$ cat config.mk
export PLATFORM = asap7
export DESIGN_NAME = timer_ctrl_flat
export DESIGN_NICKNAME = d
export VERILOG_FILES = /design/src/rtl/timer_pkg.sv /design/src/rtl/timer_ctrl_if.sv /design/src/rtl/timer_core_cnt.sv /design/src/rtl/timer_ctrl.sv /design/src/flat_wrapper.sv
export SDC_FILE = /design/constraint.sdc
export NUM_CORES = 1
export LEC_CHECK = 0
export BUFFER_PORTS_ARGS = -buffer_cell BUFx2_ASAP7_75t_R
export CORE_MARGIN = 1
export CORE_UTILIZATION = 40
export CORNER = BC
export DETAILED_ROUTE_END_ITERATION = 10
export MAX_ROUTING_LAYER = M5
export SLEW_MARGIN = 0
export SYNTH_ARGS = -nofsm -noshare
export SYNTH_HDL_FRONTEND = slang
export SYNTH_SLANG_ARGS = --single-unit
$ cat constraint.sdc
# times in ps, capacitances in fF
create_clock -name clk -period 170 [get_ports clk]
set_input_delay 17 -clock clk [delete_from_list [all_inputs] [get_ports clk]]
set_output_delay 17 -clock clk [all_outputs]
set_load 1 [all_outputs]
$ cat src/rtl/timer_pkg.sv
// timer_pkg: state encoding and mode constants shared by the timer_ctrl slice
package timer_pkg;
  typedef logic [1:0] state_t;
  localparam state_t IDLE = 2'd0;
  localparam state_t RUN  = 2'd1;
  localparam state_t HOLD = 2'd2;
  localparam state_t DONE = 2'd3;
  localparam logic MODE_ONESHOT  = 1'b0;
  localparam logic MODE_PERIODIC = 1'b1;
endpackage

$ cat src/rtl/timer_ctrl_if.sv
// timer_ctrl_if: command/config/status bundle; master drives start/stop/hold/mode/limit/prescale, slave returns count/busy/done
interface timer_ctrl_if #(parameter int N = 8, parameter int P = 8);
  logic         start, stop, hold, mode;
  logic [N-1:0] limit, count;
  logic [P-1:0] prescale;
  logic         busy, done;
  modport master(output start, stop, hold, mode, limit, prescale, input count, busy, done);
  modport slave(input start, stop, hold, mode, limit, prescale, output count, busy, done);
endinterface

$ cat src/rtl/timer_core_cnt.sv
// timer_core_cnt: N-bit up-counter; ports clk, rst (async active-low), clr_i (sync clear, wins), en_i (increment), count_o
module timer_core_cnt #(parameter int N = 8) (
  input  logic         clk,
  input  logic         rst,
  input  logic         clr_i,
  input  logic         en_i,
  output logic [N-1:0] count_o
);
  logic [N-1:0] count_q;
  always_ff @(posedge clk or negedge rst)
    if (!rst) count_q <= '0;
    else if (clr_i) count_q <= '0;
    else if (en_i) count_q <= count_q + 1'b1;
  assign count_o = count_q;
endmodule

$ cat src/rtl/timer_ctrl.sv
// timer_ctrl: programmable interval timer; ports clk, rst (async active-low), bus (slave: commands/config in, count/busy/done out)
module timer_ctrl
  import timer_pkg::*;
#(parameter int N = 8, parameter int P = 8) (
  input logic        clk,
  input logic        rst,
  timer_ctrl_if.slave bus
);
  state_t       state_q, state_d;
  logic [P-1:0] presc_cnt_q, presc_cnt_d, presc_q;
  logic [N-1:0] limit_q, count;
  logic         mode_q, done_q, done_d;
  logic         live, active, tick, term, clr, en;
  assign live   = (state_q == RUN) || (state_q == HOLD);
  // HOLD with hold released counts on the same edge it returns to RUN, so a hold costs exactly its length
  assign active = live && !bus.hold;
  assign tick   = active && (presc_cnt_q == presc_q);
  assign term   = count == limit_q;
  always_comb begin
    state_d     = state_q;
    presc_cnt_d = presc_cnt_q;
    done_d      = 1'b0;
    clr         = 1'b0;
    en          = 1'b0;
    if (bus.stop || bus.start) begin
      state_d     = bus.stop ? IDLE : RUN;
      presc_cnt_d = '0;
      clr         = 1'b1;
    end else if (live) begin
      state_d     = bus.hold ? HOLD : RUN;
      presc_cnt_d = active ? (tick ? '0 : presc_cnt_q + 1'b1) : presc_cnt_q;
      done_d      = tick && term;
      en          = tick && !term;
      clr         = tick && term && (mode_q == MODE_PERIODIC);
      state_d     = (tick && term && (mode_q == MODE_ONESHOT)) ? DONE : state_d;
    end
  end
  always_ff @(posedge clk or negedge rst)
    if (!rst) begin
      state_q     <= IDLE;
      presc_cnt_q <= '0;
      done_q      <= 1'b0;
      limit_q     <= '0;
      presc_q     <= '0;
      mode_q      <= MODE_ONESHOT;
    end else begin
      state_q     <= state_d;
      presc_cnt_q <= presc_cnt_d;
      done_q      <= done_d;
      if (bus.start && !bus.stop) begin
        limit_q <= bus.limit;
        presc_q <= bus.prescale;
        mode_q  <= bus.mode;
      end
    end
  timer_core_cnt #(.N(N)) u_cnt (
    .clk    (clk),
    .rst    (rst),
    .clr_i  (clr),
    .en_i   (en),
    .count_o(count)
  );
  assign bus.count = count;
  assign bus.busy  = live;
  assign bus.done  = done_q;
endmodule

$ cat src/flat_wrapper.sv
// flat-port wrapper written by rule: the top's interface ports become plain ports
module timer_ctrl_flat import timer_pkg::*;
#(parameter int N = 8, parameter int P = 8)
  (clk, rst, bus_start, bus_stop, bus_hold, bus_mode, bus_limit, bus_prescale, bus_count, bus_busy, bus_done);
  timer_ctrl_if #(.N(N), .P(P)) bus_i ();
  input logic clk;
  input logic rst;
  input wire logic [$bits(bus_i.start)-1:0] bus_start;
  input wire logic [$bits(bus_i.stop)-1:0] bus_stop;
  input wire logic [$bits(bus_i.hold)-1:0] bus_hold;
  input wire logic [$bits(bus_i.mode)-1:0] bus_mode;
  input wire logic [$bits(bus_i.limit)-1:0] bus_limit;
  input wire logic [$bits(bus_i.prescale)-1:0] bus_prescale;
  output wire logic [$bits(bus_i.count)-1:0] bus_count;
  output wire logic [$bits(bus_i.busy)-1:0] bus_busy;
  output wire logic [$bits(bus_i.done)-1:0] bus_done;
  assign bus_i.start = bus_start;
  assign bus_i.stop = bus_stop;
  assign bus_i.hold = bus_hold;
  assign bus_i.mode = bus_mode;
  assign bus_i.limit = bus_limit;
  assign bus_i.prescale = bus_prescale;
  assign bus_count = bus_i.count;
  assign bus_busy = bus_i.busy;
  assign bus_done = bus_i.done;
  timer_ctrl #(.N(N), .P(P)) u_core (.clk(clk), .rst(rst), .bus(bus_i));
endmodule
$ cat asap7_excerpts/config.mk
# Excerpt of asap7/config.mk
# A value set with ?= is a default, which the design's own settings replace.
export DONT_USE_CELLS          = *x1p*_ASAP7* *xp*_ASAP7*
export DONT_USE_CELLS          += SDF* ICG*
export IO_PLACER_H             ?= M4
export IO_PLACER_V             ?= M5
export MIN_ROUTING_LAYER       ?= M2
export MIN_CLK_ROUTING_LAYER   ?= M4
export MAX_ROUTING_LAYER       ?= M7
$ cat asap7_excerpts/tech.lef
# Excerpt of asap7/lef/asap7_tech_1x_201209.lef
LAYER M1
  TYPE ROUTING ;
  DIRECTION VERTICAL ;
  PITCH 0.036 ;
  WIDTH 0.018 ;
END M1
LAYER M2
  TYPE ROUTING ;
  DIRECTION HORIZONTAL ;
  WIDTH 0.018 ;
  PITCH 0.045 0.036 ;
END M2
LAYER M3
  TYPE ROUTING ;
  DIRECTION VERTICAL ;
  PITCH 0.036 ;
  WIDTH 0.018 ;
END M3
LAYER M4
  TYPE ROUTING ;
  DIRECTION HORIZONTAL ;
  PITCH 0.048 ;
  WIDTH 0.024 ;
END M4
LAYER M5
  TYPE ROUTING ;
  DIRECTION VERTICAL ;
  PITCH 0.048 ;
  WIDTH 0.024 ;
END M5
LAYER M6
  TYPE ROUTING ;
  DIRECTION HORIZONTAL ;
  PITCH 0.064 ;
  WIDTH 0.032 ;
END M6
LAYER M7
  TYPE ROUTING ;
  DIRECTION VERTICAL ;
  PITCH 0.064 ;
  WIDTH 0.032 ;
  TYPE ROUTING ;
  DIRECTION VERTICAL ;
END M7
# Excerpt of asap7/lef/asap7sc7p5t_28_R_1x_220121a.lef
SITE asap7sc7p5t
  CLASS CORE ;
  SIZE 0.054 BY 0.270 ;
END asap7sc7p5t
$ cat asap7_excerpts/setRC.tcl
# Excerpt of asap7/setRC.tcl
# kohm/um and fF/um, for estimates until the routed wires are extracted.
set_layer_rc -layer M2 -resistance 4.62311E-02 -capacitance 1.84542E-01
set_layer_rc -layer M3 -resistance 3.63251E-02 -capacitance 1.53955E-01
set_layer_rc -layer M4 -resistance 2.03083E-02 -capacitance 1.89434E-01
set_layer_rc -layer M5 -resistance 1.93005E-02 -capacitance 1.71593E-01
set_layer_rc -layer M6 -resistance 1.18619E-02 -capacitance 1.76146E-01
set_layer_rc -layer M7 -resistance 1.25311E-02 -capacitance 1.47030E-01
set_wire_rc -signal -resistance 3.23151E-02 -capacitance 1.73323E-01
set_wire_rc -clock -resistance 5.13971E-02 -capacitance 1.44549E-01
$ cat asap7_excerpts/cells.lib
/* Parts of the Liberty data used for synthesis and timing (excerpt, values as in the source).
   Cells: for some kinds of gate, the type with the most instances after synthesis (run 1). It also
   covers part of the worst setup path after synthesis (run 1). Some of that path's arcs have their
   delay table, with only the index points near the path's slews and loads. Where several tables fit
   an arc's edges, the slowest sets its delay; tables that set no delay on this path are left out.
   Units and nominal conditions, the same in each file, are given once. Everything else is left out.
   */
/* asap7/lib/NLDM/asap7sc7p5t_AO_RVT_FF_nldm_211120.lib.gz */
library (asap7sc7p5t_AO_RVT_FF_nldm_211120) {
  delay_model : table_lookup;
  capacitive_load_unit (1,ff);
  leakage_power_unit : "1pW";
  time_unit : "1ps";
  voltage_unit : "1V";
  input_threshold_pct_fall : 50;
  input_threshold_pct_rise : 50;
  nom_temperature : 0;
  nom_voltage : 0.77;
  output_threshold_pct_fall : 50;
  output_threshold_pct_rise : 50;
  slew_lower_threshold_pct_fall : 10;
  slew_lower_threshold_pct_rise : 10;
  slew_upper_threshold_pct_fall : 90;
  slew_upper_threshold_pct_rise : 90;
  operating_conditions (PVT_0P77V_0C) {
    process : 1;
    temperature : 0;
    voltage : 0.77;
  }
  cell (AO21x1_ASAP7_75t_R) {
    area : 0.08748;
    leakage_power () {
      value : 82.0151;
    }
    pin (Y) {
      direction : output;
      function : "(A1 * A2) + (B)";
      max_capacitance : 46.08;
    }
    pin (A1) {
      direction : input;
      capacitance : 0.620008;
      rise_capacitance : 0.620008;
      fall_capacitance : 0.611597;
    }
    pin (A2) {
      direction : input;
      capacitance : 0.634173;
      rise_capacitance : 0.634173;
      fall_capacitance : 0.634001;
    }
    pin (B) {
      direction : input;
      capacitance : 0.634463;
      rise_capacitance : 0.626818;
      fall_capacitance : 0.634463;
    }
  }
}
/* asap7/lib/NLDM/asap7sc7p5t_INVBUF_RVT_FF_nldm_220122.lib.gz */
library (asap7sc7p5t_INVBUF_RVT_FF_nldm_211120) {
  cell (INVx1_ASAP7_75t_R) {
    area : 0.04374;
    leakage_power () {
      value : 32.6162;
    }
    pin (Y) {
      direction : output;
      function : "!A";
      max_capacitance : 46.08;
    }
    pin (A) {
      direction : input;
      capacitance : 0.683716;
      rise_capacitance : 0.683678;
      fall_capacitance : 0.683716;
    }
  }
}
/* asap7/lib/NLDM/asap7sc7p5t_SIMPLE_RVT_FF_nldm_211120.lib.gz */
library (asap7sc7p5t_SIMPLE_RVT_FF_nldm_250407) {
  lu_table_template (delay_template_7x7) {
    variable_1 : input_net_transition;
    variable_2 : total_output_net_capacitance;
  }
  cell (AND3x2_ASAP7_75t_R) {
    area : 0.10206;
    pin (Y) {
      direction : output;
      function : "(A * B * C)";
      max_capacitance : 92.16;
      timing () {
        related_pin : "C";
        timing_sense : positive_unate;
        timing_type : combinational;
        cell_rise (delay_template_7x7) {
          index_1 ("5, 10");
          index_2 ("1.44, 2.88, 5.76");
          values ( \
            "20.8595, 23.7911, 28.6501", \
            "21.5565, 24.4839, 29.3456" \
          );
        }
      }
    }
    pin (A) {
      direction : input;
      capacitance : 0.654126;
      rise_capacitance : 0.653265;
      fall_capacitance : 0.654126;
    }
    pin (B) {
      direction : input;
      capacitance : 0.612335;
      rise_capacitance : 0.612335;
      fall_capacitance : 0.60135;
    }
    pin (C) {
      direction : input;
      capacitance : 0.645518;
      rise_capacitance : 0.645518;
      fall_capacitance : 0.633676;
    }
  }
  cell (NOR2x1_ASAP7_75t_R) {
    area : 0.08748;
    cell_leakage_power : 45.8729;
    leakage_power () {
      value : 45.8729;
    }
    pin (Y) {
      direction : output;
      function : "(!A * !B)";
      max_capacitance : 46.08;
      timing () {
        related_pin : "A";
        timing_sense : negative_unate;
        timing_type : combinational;
        cell_rise (delay_template_7x7) {
          index_1 ("20, 40");
          index_2 ("1.44, 2.88, 5.76, 11.52");
          values ( \
            "12.0373, 16.2116, 23.694, 38.4751", \
            "14.7139, 19.708, 28.227, 43.2802" \
          );
        }
      }
    }
    pin (A) {
      direction : input;
      capacitance : 1.08944;
      rise_capacitance : 1.05275;
      fall_capacitance : 1.08944;
    }
    pin (B) {
      direction : input;
      capacitance : 1.10419;
      rise_capacitance : 1.10419;
      fall_capacitance : 1.10223;
    }
  }
  cell (OR5x1_ASAP7_75t_R) {
    area : 0.11664;
    pin (Y) {
      direction : output;
      function : "(A) + (B) + (C) + (D) + (E)";
      max_capacitance : 46.08;
      timing () {
        related_pin : "D";
        timing_sense : positive_unate;
        timing_type : combinational;
        cell_rise (delay_template_7x7) {
          index_1 ("10, 20, 40");
          index_2 ("0.72, 1.44");
          values ( \
            "15.9023, 18.1961", \
            "18.904, 21.1672", \
            "23.2724, 25.59" \
          );
        }
      }
    }
    pin (A) {
      direction : input;
      capacitance : 0.56734;
      rise_capacitance : 0.56734;
      fall_capacitance : 0.565436;
    }
    pin (B) {
      direction : input;
      capacitance : 0.522478;
      rise_capacitance : 0.511084;
      fall_capacitance : 0.522478;
    }
    pin (C) {
      direction : input;
      capacitance : 0.520474;
      rise_capacitance : 0.508527;
      fall_capacitance : 0.520474;
    }
    pin (D) {
      direction : input;
      capacitance : 0.52088;
      rise_capacitance : 0.508005;
      fall_capacitance : 0.52088;
    }
    pin (E) {
      direction : input;
      capacitance : 0.561649;
      rise_capacitance : 0.547954;
      fall_capacitance : 0.561649;
    }
  }
  cell (XOR2x2_ASAP7_75t_R) {
    area : 0.16038;
    pin (Y) {
      direction : output;
      function : "(A * !B) + (!A * B)";
      max_capacitance : 92.16;
      timing () {
        related_pin : "B";
        timing_sense : positive_unate;
        timing_type : combinational;
        when : "!A";
        cell_fall (delay_template_7x7) {
          index_1 ("20, 40, 80");
          index_2 ("1.44, 2.88");
          values ( \
            "22.293, 24.8665", \
            "26.215, 28.8467", \
            "32.0822, 34.8474" \
          );
        }
      }
    }
    pin (A) {
      direction : input;
      capacitance : 0.995826;
      rise_capacitance : 0.918719;
      fall_capacitance : 0.995826;
    }
    pin (B) {
      direction : input;
      capacitance : 1.08174;
      rise_capacitance : 1.08174;
      fall_capacitance : 1.0752;
    }
  }
}
/* asap7/lib/NLDM/asap7sc7p5t_SEQ_RVT_FF_nldm_220123.lib */
library (asap7sc7p5t_SEQ_RVT_FF_nldm_220123) {
  lu_table_template (delay_template_7x7) {
    variable_1 : input_net_transition;
    variable_2 : total_output_net_capacitance;
  }
  cell (DFFASRHQNx1_ASAP7_75t_R) {
    area : 0.37908;
    leakage_power () {
      value : 190.671;
    }
    pin (QN) {
      direction : output;
      function : "IQN";
      max_capacitance : 46.08;
      timing () {
        related_pin : "CLK";
        timing_sense : non_unate;
        timing_type : rising_edge;
        cell_fall (delay_template_7x7) {
          index_1 ("5, 10");
          index_2 ("1.44, 2.88, 5.76, 11.52");
          values ( \
            "40.4407, 46.7566, 56.3899, 71.9257", \
            "41.9779, 48.2945, 57.9249, 73.4601" \
          );
        }
      }
    }
    pin (CLK) {
      direction : input;
      capacitance : 0.503152;
      rise_capacitance : 0.503152;
      fall_capacitance : 0.502958;
    }
    pin (D) {
      direction : input;
      capacitance : 0.623429;
      rise_capacitance : 0.623429;
      fall_capacitance : 0.620511;
    }
    pin (RESETN) {
      direction : input;
      capacitance : 0.802909;
      rise_capacitance : 0.802909;
      fall_capacitance : 0.800303;
    }
    pin (SETN) {
      direction : input;
      capacitance : 1.16446;
      rise_capacitance : 1.16211;
      fall_capacitance : 1.16446;
    }
    ff (IQN,IQNN) {
      clear : "!SETN";
      clocked_on : "CLK";
      next_state : "!D";
      preset : "!RESETN";
    }
  }
}
Use of the excerpt's cells after synthesis (run 1)
instances and area
  library cell      count  total area (sq um)
  DFFASRHQNx1       36     13.647
  NOR2x1            24     2.100
  AO21x1            22     1.925
  INVx1             13     0.569
  XOR2x2            11     1.764
  OR5x1             4      0.467
  AND3x2            4      0.408
  other types (20)  72     7.975
  all cells         186    28.854

Cell delays on the worst setup path before layout (run 1)
Ideal clock, no wire load.

start of the path
  kind = register -> register
  clock arrival at the launching flip-flop = 0.0 ps

arcs
  library cell  pins       edge in and out  slew at the input (ps)  output load (fF)  arc delay (ps)  arrival at the output (ps)
  DFFASRHQNx1   CLK -> QN  rise -> fall     0.0                     4.79              51.6            51.6
  XOR2x2        B -> Y     fall -> fall     35.9                    0.63              23.9            75.6
  OR4x1         D -> Y     fall -> fall     7.1                     5.26              39.9            115.5
  NOR2x1        A -> Y     fall -> rise     31.9                    4.08              21.7            137.2
  OR5x1         D -> Y     rise -> rise     31.8                    0.65              21.3            158.4
  AND3x2        C -> Y     rise -> rise     8.0                     0.62              19.6            178.0

end of the path
  arrival = 178.0 ps
  required time = 155.2 ps
  path slack = -22.8 ps

==> results of run 1 <==
==> cells by family after synthesis <==
| family | count (synthesis) |
|---|---|
| simple gates | 71 |
| compound gates | 40 |
| xor+xnor | 20 |
| other cells | 1 |
| flops | 36 |
| buf+inv | 18 |
==> power breakdown <==
part | total (mW) | switching, mW | internal [mW]
combinational | 0.190 | 0.0784 | 0.111
clock | 0.184 | 0.103 | 0.0809
sequential | 0.256 | 0.0169 | 0.239
==> per-layer routing <==
| layer | vias up | GRT usage (%) | share of wire, % |
|---|---|---|---|
| M1 | 895 | - | - |
| M2 | 1193 | 16.5 | 47 |
| M3 | 106 | 11.7 | 45 |
| M4 | 22 | 1.58 | 5.0 |
| M5 | 0 | 2.07 | 3.4 |
| M6 | 0 | - | 0 |
| M7 | - | - | 0 |
==> how the worst max path moves through the flow <==
stage	from	endpoint	slack, ps	cells past startpoint
6_report	u_core.u_cnt.count_o[3]$_DFFE_PN0P_	u_core.u_cnt.count_o[5]$_DFFE_PN0P_	-17	6
5_1_grt	u_core.presc_cnt_q[3]$_DFFE_PN0P_	u_core.state_q[1]$_DFFE_PN0P_	-19	5
4_1_cts	u_core.presc_cnt_q[0]$_DFFE_PN0P_	u_core.state_q[1]$_DFFE_PN0P_	-16	5
3_5_place_dp	u_core.presc_cnt_q[2]$_DFFE_PN0P_	u_core.state_q[1]$_DFFE_PN0P_	-16	5
3_3_place_gp	u_core.presc_cnt_q[2]$_DFFE_PN0P_	u_core.state_q[1]$_DFFE_PN0P_	-13	5
2_1_floorplan	u_core.presc_cnt_q[1]$_DFFE_PN0P_	u_core.u_cnt.count_o[5]$_DFFE_PN0P_	-21	6
==> per-stage QoR <==
stage,cell area (um2),instances,hold WS (ps),setup slack (ps)
after floorplan,30.5,221,0.0965,-20.6
after global placement,37.7,352,30.6,-13.2
after detailed placement,37.7,352,31.4,-15.7
after CTS,41.0,390,0.00553,-16.0
after global routing,41.9,400,0.0357,-18.9
final,41.9,400,1.30,-16.9
==> synthesized netlist by cell type, drive strengths merged <==
| cell | n | area share [%] |
|---|---|---|
| XNOR2 | 9 | 5.1 |
| TIEHI | 1 | 0.15 |
| OR3 | 6 | 1.8 |
| OAI21 | 4 | 1.6 |
| AND4 | 2 | 0.71 |
| DFFASRHQN | 36 | 47 |
| OA211 | 4 | 1.6 |
| OR4 | 4 | 1.4 |
| NOR3 | 1 | 0.56 |
| AND3 | 15 | 5.2 |
| AO21 | 22 | 6.7 |
| BUF | 5 | 2.2 |
| XOR2 | 11 | 6.1 |
| AND2 | 4 | 1.2 |
| NAND3 | 1 | 0.56 |
| INV | 13 | 2.0 |
| OR5 | 4 | 1.6 |
| AO31 | 1 | 0.81 |
| OA21 | 9 | 3.2 |
| OR2 | 3 | 0.91 |
| NAND2 | 7 | 2.1 |
| NOR2 | 24 | 7.3 |
==> flip-flops by register name, summed over array words and instances, names as in the netlist <==
register,cells
u_core.mode_q,1
u_core.presc_q,8
u_core.u_cnt.count_o,8
u_core.bus.done,1
u_core.limit_q,8
u_core.state_q,2
u_core.presc_cnt_q,8
==> worst register-to-register path, delay by kind of cell, from the launching register on <==
kind / cells / stage delay, ps
compound gates: 2 / 36
buf+inv: 2 / 29
flops: 1 / 50
simple gates: 2 / 61
==> layout by cell type, fill, tap and decap left out, drive strengths merged, types with 3 or more instances in the layout <==
cell type  synthesis  routed
BUF                5     121
DFFASRHQN         36      36
TIEHI              1      36
NOR2              24      24
AO21              22      22
AND3              15      16
INV               13      13
XOR2              11      11
OA21               9       9
XNOR2              9       9
NAND2              7       7
OR3                6       6
OR5                4       4
OAI21              4       4
OA211              4       4
AND2               4       4
OR4                4       4
OR2                3       3
==> area by class of cell <==
type,count,area share (%)
multi-input cells,132,34.7
flip-flops and latches,36,32.6
repair buffers,113,21.6
well taps,62,4.32
tie cells,36,3.76
clock buffers,8,1.64
inverters,13,1.39
==> repair_timing <==
| item | in CTS | in global routing |
|---|---|---|
| hold buffers | 25 | 7 |
| setup buffers | 4 | 3 |
| endpoints found under the setup margin | 18 | 18 |
| pin swaps | 21 | 14 |
| gates resized for setup | 8 | 1 |
| gates cloned | 1 | 0 |
| hold endpoints to repair | 41 | 7 |
==> impl_metrics.tcl, run 1 <==
set metrics [dict create \
    cts_max_level 2 \
    grt_pass1_wl_um 912 \
    hold_path.class "input pin to flip-flop" \
    nets 359 \
    route.m4.wl_um 28 \
    finalWorstSetupSlack_ps -16.9 \
    drive_above_1_share_pct 51.8 \
    clk_latency_ps 38 \
    gp_congestion 0.598 \
    clockRootBuffer "BUFx2" \
    totalPowerFinal_mw 0.630 \
    seqCellArea_um2 13.6 \
    utilization_pct 59.4 \
    clock_skew_ps 3.40 \
    clock_sinks 36 \
    setup_viol 17 \
    synth_area_per_cell_um2 0.155 \
    cts_buffers 5 \
    ff2ff_path_depth 6 \
    cp_slowest_cell "DFFASRHQNx1" \
    drtIter0Drc 34 \
    die_x_um 10.5 \
    cp-end-kind "flip-flop" \
    critPathBufInv 2 \
    fin_setup_tns_ps -206 \
    fin_crit_sh_pct 110 \
    yosysSeqAreaShare_pct 47.3 \
    holdPathEnd "u_core.limit_q[4]$_DFFE_PN0P_" \
    pin_count 32 \
    fmax_ghz 5.35 \
    wl_m3_um 253 \
    peakVddDrop_uv 4020 \
    die_y_um 10.5 \
    wl_m2_um 262 \
    whs_path_depth 3 \
    synth_area_um2 28.9 \
    rsz0062_at_grt "yes" \
    r2r_start "u_core.u_cnt.count_o[3]$_DFFE_PN0P_" \
    outcome "finished with violations" \
    grt_usage_pct 8.43 \
    wl_per_cell_um 1.41 \
    arrival_ps 214 \
    min_period_ps 187 \
    synth.distinct_cells 27 \
    relSlewSlack_pct 64.6 \
    critPathKind "flip-flop to flip-flop" \
    clkTransAtPathRegs_ps 23 \
    synth_comb_area_leader "simple AND/OR/NAND/NOR gates" \
    worstHoldStart "bus_limit[4]" \
    synth-compound-area-share_pct 13.9 \
    num_vias 2216 \
    synth_seq_cells 36 \
    syn-instance-count 186 \
    io_buffers 31 \
    crit_required_ps 197 \
    cts_tree "done" \
    nFillCells 386 \
    crit_fanout 3 \
    slowest_delay_ps 50 \
    maxSlewViolCount 0 \
    die_area_um2 110 \
    cts_buffer_depth 2 \
    synthAdderAreaFrac_pct 0 \
    reg2reg_to "u_core.u_cnt.count_o[5]$_DFFE_PN0P_" \
    coreArea_um2 70.5 \
    num_rows 31 \
    routed_wl_um 563 \
    reg2reg_slack_ps -17 \
    via_per_inst 5.54 \
    start_util_pct 40.9 \
    multiInputGateArea_um2 14.5 \
    synth-simple-area-share_pct 23.3 \
    violations "negative setup slack" \
    first_pass_iters 2 \
    synth-warning-count 1 \
    synth_xor_area_share_pct 11.2 \
    drc 0 \
    antennaDiodeCount 0 \
    power.leakage_nw 23.7 \
    grt_pass1_vias 2016 \
    cp_top_family "simple AND/OR/NAND/NOR gates" \
    dp_hpwl_um 402 \
    hold_viol 0 \
    power_density_mw_per_mm2 15100 \
    areaGrowthSynthToFinish_pct 45.1 \
    maxCapViolations 0 \
    path_cells "BUFx3, OR5x1, INVx1, OA21x2, AO21x1, AND3x2" \
    worst_pin_slew_ps 113 \
    worst_setup_path_start_kind "flip-flop" \
    grt_start_max_net_pins 37 \
    drtAntennaViolNets 0 \
    grt-ovfl-total 0 \
]
(Power assumes the default switching activity.)
==> run 2, diff against run 1 <==
ABC_AREA = 1   (was not set)
GPL_ROUTABILITY_DRIVEN = 1   (was not set)
==> run 2 against run 1 <==
Compared with the run above:
- the run still ends with negative setup slack unresolved
- hold slack improved by 0.058 ps
- via count up 4.7%
- register-to-register slack got worse by 11 ps
- clock skew rose by 0.099 ps
- wire length rose by 2.8%
- clock power increased by 3%
- fmax decreased by 5.4%
- core utilization rose by 0.56 points
- worst setup slack worse by 11 ps
- final area grew 10%
- critical path type unchanged
==> impl_metrics.tcl, run 2 <==
set metrics [dict create \
    outcome "finished with violations" \
    violations "negative setup slack" \
    grt_usage_pct 8.10 \
    critPathKind "flip-flop to flip-flop" \
    syn-instance-count 223 \
    synth_top_area_share_pct 42.5 \
    wl_m3_um 263 \
    start_util_pct 41.7 \
    power_frac_comb_pct 31.9 \
    first_pass_iters 2 \
    routed_wl_um 579 \
    num_rows 32 \
    die_x_um 11.0 \
    cts_buffer_depth 2 \
    internal_power_mw 0.450 \
    finalWorstSetupSlack_ps -27.5 \
    ys_async_sr_fraction_pct 100 \
    setup_viol 16 \
    clock_sinks 36 \
    grt_start_max_net_pins 37 \
    switching_share_pct 32.9 \
    synth_area_per_cell_um2 0.144 \
    areaGrowthSynthToFinish_pct 43.7 \
    yosysSeqAreaShare_pct 42.5 \
    dp_hpwl_um 433 \
    worst_pin_slew_ps 115 \
    worst_setup_path_start_kind "flip-flop" \
    place_ws_ps -27.5 \
    cts_tree "done" \
    fin_hold_ws_ps 1.36 \
    arrival_ps 224 \
    clkTransAtPathRegs_ps 26 \
    utilization_pct 59.9 \
    grt_pass1_wl_um 972 \
    power.leakage_nw 26.5 \
    route.m4.wl_um 29 \
    wl_per_cell_um 1.30 \
    pin_count 32 \
    cts_buffers 5 \
    yosys-top-cells-count "NAND2x1 (41), DFFASRHQNx1 (36), NOR2x1 (29)" \
    clockRootBuffer "BUFx2" \
    clk_latency_ps 39 \
    power_density_mw_per_mm2 14500 \
    drive_above_1_share_pct 48.6 \
    cts_max_level 2 \
    io_buffers 31 \
    maxSlewViolCount 0 \
    synth_top_area_cell "DFFASRHQNx1" \
    relSlewSlack_pct 63.9 \
    totalPowerFinal_mw 0.671 \
    layout_commonest_cell "BUFx2" \
    die_y_um 11.0 \
    reg2reg_slack_ps -28 \
    antennaDiodeCount 0 \
    synth.distinct_cells 26 \
    clock_skew_ps 3.50 \
    nets 404 \
    mostFrequentLayoutCells "BUFx2 (68), BUFx3 (55), NAND2x1 (39)" \
    die_area_um2 120 \
    final_area_um2 46.1 \
    synth_area_um2 32.1 \
    drtIter0Drc 27 \
    synthTopCellsByArea "DFFASRHQNx1 (42%), NAND2x1 (11%), NOR2x1 (7.9%)" \
    gp_congestion 0.570 \
    coreArea_um2 77.0 \
    wl_m2_um 269 \
    seqPwrFrac_pct 39.7 \
    maxCapViolations 0 \
    fin_crit_sh_pct 116 \
    synth_top_flop_cell "DFFASRHQNx1" \
    drtAntennaViolNets 0 \
    fmax_ghz 5.06 \
    synth-warning-count 1 \
    rsz0062_at_grt "yes" \
    via_per_inst 5.19 \
    crit_required_ps 196 \
    peakVddDrop_uv 3840 \
    num_vias 2320 \
    min_period_ps 198 \
    grt_pass1_vias 2178 \
    post-synth-top-count-cell "NAND2x1" \
    crit_fanout 5 \
    p_sw_mw 0.221 \
    grt-ovfl-total 0 \
    placed_cell_area_um2 41.8 \
    clkPwrFrac_pct 28.4 \
    hold_path.class "input pin to flip-flop" \
    synth_seq_cells 36 \
    cp-end-kind "flip-flop" \
    hold_viol 0 \
    drc 0 \
]
## run 2: cell count changes after synthesis, sizes merged, moves of 5 or more
cell   before  now
AO21       22    2
NAND2       7   43
INV        13   27
NOR2       24   34
OA21        9   19
AOI21       0    5
AND3       15    6
OR3         6    0
## run 2: logic make-up (layout without fill, tap and decap cells)
kind of cell	after synthesis	after routing	synth area share, %
simple gates	103	103	32.0
flops	36	36	42.5
compound gates	34	34	11.3
buf+inv	31	156	5.04
xor+xnor	18	18	9.08
other cells	1	36	0.136
## run 2: power by group through the flow
stage	clock (mW)	combinational, mW	sequential, mW
after floorplan	0	0.121	0.275
after global placement	0	0.190	0.274
after detailed placement	0	0.190	0.274
after CTS	0.192	0.208	0.267
after global routing	0.200	0.224	0.269
final	0.190	0.214	0.267
## run 2: what timing repair did
action                                  4_1_cts  5_1_grt
endpoints found under the setup margin       18       18
setup buffers                                 7        3
hold buffers                                 19       12
resized for setup                             4        3
hold endpoints to repair                     49       12
pin swaps                                     8        5
## run 2: cell type report
| type | instances | area [um2] |
|---|---|---|
| Clock inverter | 1 | 0.0875 |
| Inverter | 27 | 1.27 |
| Multi-Input combinational cell | 155 | 17.2 |
| Fill cell | 450 | 30.8 |
| Sequential cell | 36 | 13.6 |
| Clock buffer | 7 | 0.612 |
| Tie cell | 36 | 1.57 |
| Tap cell | 64 | 1.87 |
| Timing Repair Buffer | 121 | 9.91 |
## run 2: path summary, 6_finish.rpt
| check | from | to | depth (start not counted) |
|---|---|---|---|
| setup reg to reg | u_core.presc_q[1]$_DFFE_PN0P_ | u_core.u_cnt.count_o[4]$_DFFE_PN0P_ | 8 |
| hold reg to reg | u_core.presc_cnt_q[3]$_DFFE_PN0P_ | u_core.presc_cnt_q[3]$_DFFE_PN0P_ | 2 |
| max in group asynchronous | rst | u_core.presc_cnt_q[3]$_DFFE_PN0P_ | 2 |
| setup / recovery | u_core.presc_q[1]$_DFFE_PN0P_ | u_core.u_cnt.count_o[4]$_DFFE_PN0P_ | 8 |
| hold / removal | bus_prescale[5] | u_core.presc_q[5]$_DFFE_PN0P_ | 3 |
| min in group asynchronous | rst | u_core.limit_q[4]$_DFFE_PN0P_ | 2 |
## run 2: critical path, stage by stage, from the launching register on
cell	delay, ps
DFFASRHQNx1	52
XNOR2x2	33
NAND3x2	12
NOR2x1	15
NAND2x2	16
NOR2x1	11
AOI21x1	23
NAND2x1	14
NOR2x2	8
## run 2: layer usage
metal  vias up  part of all wire, %  GRT usage (%)
M1         971                    -              -
M2        1259                   46           15.8
M3          73                   45           11.2
M4          17                  5.0           1.56
M5           0                  2.8           2.00
M6           0                    0              -
M7           -                    0              -
## run 2: per-stage QoR
| step | TNS [ps] | instances |
|---|---|---|
| 6_report | -349 | 447 |
| 5_1_grt | -437 | 447 |
| 4_1_cts | -337 | 432 |
| 3_5_place_dp | -345 | 398 |
| 3_3_place_gp | -321 | 398 |
| 2_1_floorplan | -267 | 258 |
==> run 3, diff against run 2 <==
CTS_BUF_LIST = BUFx16f_ASAP7_75t_R   (was not set)
==> run 3 against run 2 <==
Compared with the run above:
- the run still ends with negative setup slack unresolved
- worst setup slack improved by 1.6 ps
- critical path depth unchanged
- register-to-register slack improved by 2 ps
==> impl_metrics.tcl, run 3 (synthesized netlist as in run 2, its figures left out) <==
set metrics [dict create \
    outcome "finished with violations" \
    violations "negative setup slack" \
    cp-end-kind "flip-flop" \
    worst_pin_slew_ps 115 \
    power.leakage_nw 27.1 \
    die_x_um 11.0 \
    mostFrequentLayoutCells "BUFx3 (55), BUFx2 (46), NAND2x1 (39)" \
    drc 0 \
    die_area_um2 120 \
    min_period_ps 196 \
    wl_per_cell_um 1.29 \
    peakVddDrop_uv 7140 \
    worst_setup_path_start_kind "flip-flop" \
    fmax_ghz 5.10 \
    clkTransAtPathRegs_ps 8 \
    drive_above_1_share_pct 46.3 \
    layout_commonest_cell "BUFx3" \
    cts_tree "done" \
    arrival_ps 213 \
    power_density_mw_per_mm2 19300 \
    setup_viol 16 \
    maxCapViolations 0 \
    areaGrowthSynthToFinish_pct 43.4 \
    num_vias 2195 \
    cts_buffers 5 \
    rsz0062_at_grt "yes" \
    maxSlewViolCount 0 \
    drtIter0Drc 28 \
    coreArea_um2 77.0 \
    cts_max_level 2 \
    grt_pass1_wl_um 965 \
    grt_usage_pct 8.04 \
    io_buffers 31 \
    clk_latency_ps 32 \
    place_ws_ps -27.5 \
    crit_fanout 5 \
    num_rows 32 \
    placed_cell_area_um2 41.8 \
    totalPowerFinal_mw 0.891 \
    cts_buffer_depth 2 \
    gp_congestion 0.570 \
    start_util_pct 41.7 \
    via_per_inst 5.09 \
    crit_required_ps 187 \
    nets 388 \
    routed_wl_um 554 \
    final_area_um2 46.1 \
    antennaDiodeCount 0 \
    clock_sinks 36 \
    hold_path.class "input pin to flip-flop" \
    fin_crit_sh_pct 115 \
    drtAntennaViolNets 0 \
    relSlewSlack_pct 64.0 \
    dp_hpwl_um 433 \
    grt_start_max_net_pins 37 \
    grt_pass1_vias 2139 \
    nFillCells 446 \
    clockRootBuffer "BUFx16f" \
    finalWorstSetupSlack_ps -26.0 \
    pin_count 32 \
    first_pass_iters 4 \
    hold_viol 0 \
    critPathKind "flip-flop to flip-flop" \
    die_y_um 11.0 \
    clock_skew_ps 2.40 \
    grt-ovfl-total 0 \
]
==> run 3: cell types whose count changed in the layout (fill, tap and decap cells not counted) <==
cell / before / now
AND3x2: 0 / 1
AND3x4: 1 / 0
BUFx16f: 0 / 5
BUFx2: 68 / 46
BUFx8: 1 / 0
INVx1: 24 / 26
NOR2x1: 29 / 27
NOR2x2: 5 / 7
==> run 3: power by group <==
part | leakage, nW | switching, mW | total, mW | internal [mW]
combinational | 21.4 | 0.0881 | 0.204 | 0.116
clock | 1.74 | 0.142 | 0.416 | 0.274
sequential | 4.00 | 0.0173 | 0.270 | 0.253
==> run 3: area by class of cell <==
| class | instances | area [um2] | area share (%) |
|---|---|---|---|
| Clock inverter | 3 | 0.190 | 0.411 |
| Inverter | 27 | 1.25 | 2.72 |
| Sequential cell | 36 | 13.6 | 29.6 |
| Tap cell | 64 | 1.87 | 4.05 |
| Clock buffer | 5 | 1.60 | 3.48 |
| Multi-Input combinational cell | 155 | 17.2 | 37.3 |
| Timing Repair Buffer | 105 | 8.75 | 19.0 |
| Tie cell | 36 | 1.57 | 3.42 |
==> run 3: worst paths after layout <==
| path | start | endpoint | slack (ps) | depth (start not counted) |
|---|---|---|---|---|
| max in group asynchronous | rst | u_core.state_q[0]$_DFFE_PN0P_ | 141 | 1 |
| min reg2reg | u_core.presc_cnt_q[3]$_DFFE_PN0P_ | u_core.presc_cnt_q[3]$_DFFE_PN0P_ | 55 | 2 |
| min | bus_prescale[3] | u_core.presc_q[3]$_DFFE_PN0P_ | 0.6 | 2 |
| max | u_core.presc_q[1]$_DFFE_PN0P_ | u_core.u_cnt.count_o[5]$_DFFE_PN0P_ | -26 | 8 |
| min in group asynchronous | rst | u_core.limit_q[4]$_DFFE_PN0P_ | 6 | 1 |
| max reg2reg | u_core.presc_q[1]$_DFFE_PN0P_ | u_core.u_cnt.count_o[5]$_DFFE_PN0P_ | -26 | 8 |
==> run 3: timing repair <==
action                                  4_1_cts  5_1_grt
pin swaps                                    13        8
gates cloned                                  0        0
endpoints found under the setup margin       18       18
endpoints found under the hold margin        15        0
setup buffers                                 5        5
hold buffers                                 15        0
resized for setup                             6        1
==> run 3: metrics by stage <==
stage	TNS, ps	hold slack (ps)	instances	util [%]
finish	-304	0.577	431	59.8
global route	-395	0.321	431	59.8
CTS	-301	0.0142	426	59.2
detailed placement	-345	33.4	398	54.3
global placement	-321	33.3	398	54.3
floorplan	-267	0.0965	258	-
==> run 3: per-layer routing <==
metal  GRT usage, %  up-vias  part of all wire (%)  routed length (um)
M2             15.8     1165                    47                 261
M5             2.04        0                   3.1                  17
M1                -      939                     -                   -
M7                -        -                     0                   0
M3             11.0       73                    44                 245
M4             1.56       18                   5.2                  29
M6                -        0                     0                   0
==> run 3: worst max-delay path, stage by stage (launching register included) <==
cell and delay [ps]:
DFFASRHQNx1 47, XNOR2x2 32, NAND3x2 14, NOR2x1 13, NAND2x2 16, NOR2x1 11
AOI21x1 23, NAND2x1 14, NOR2x2 8
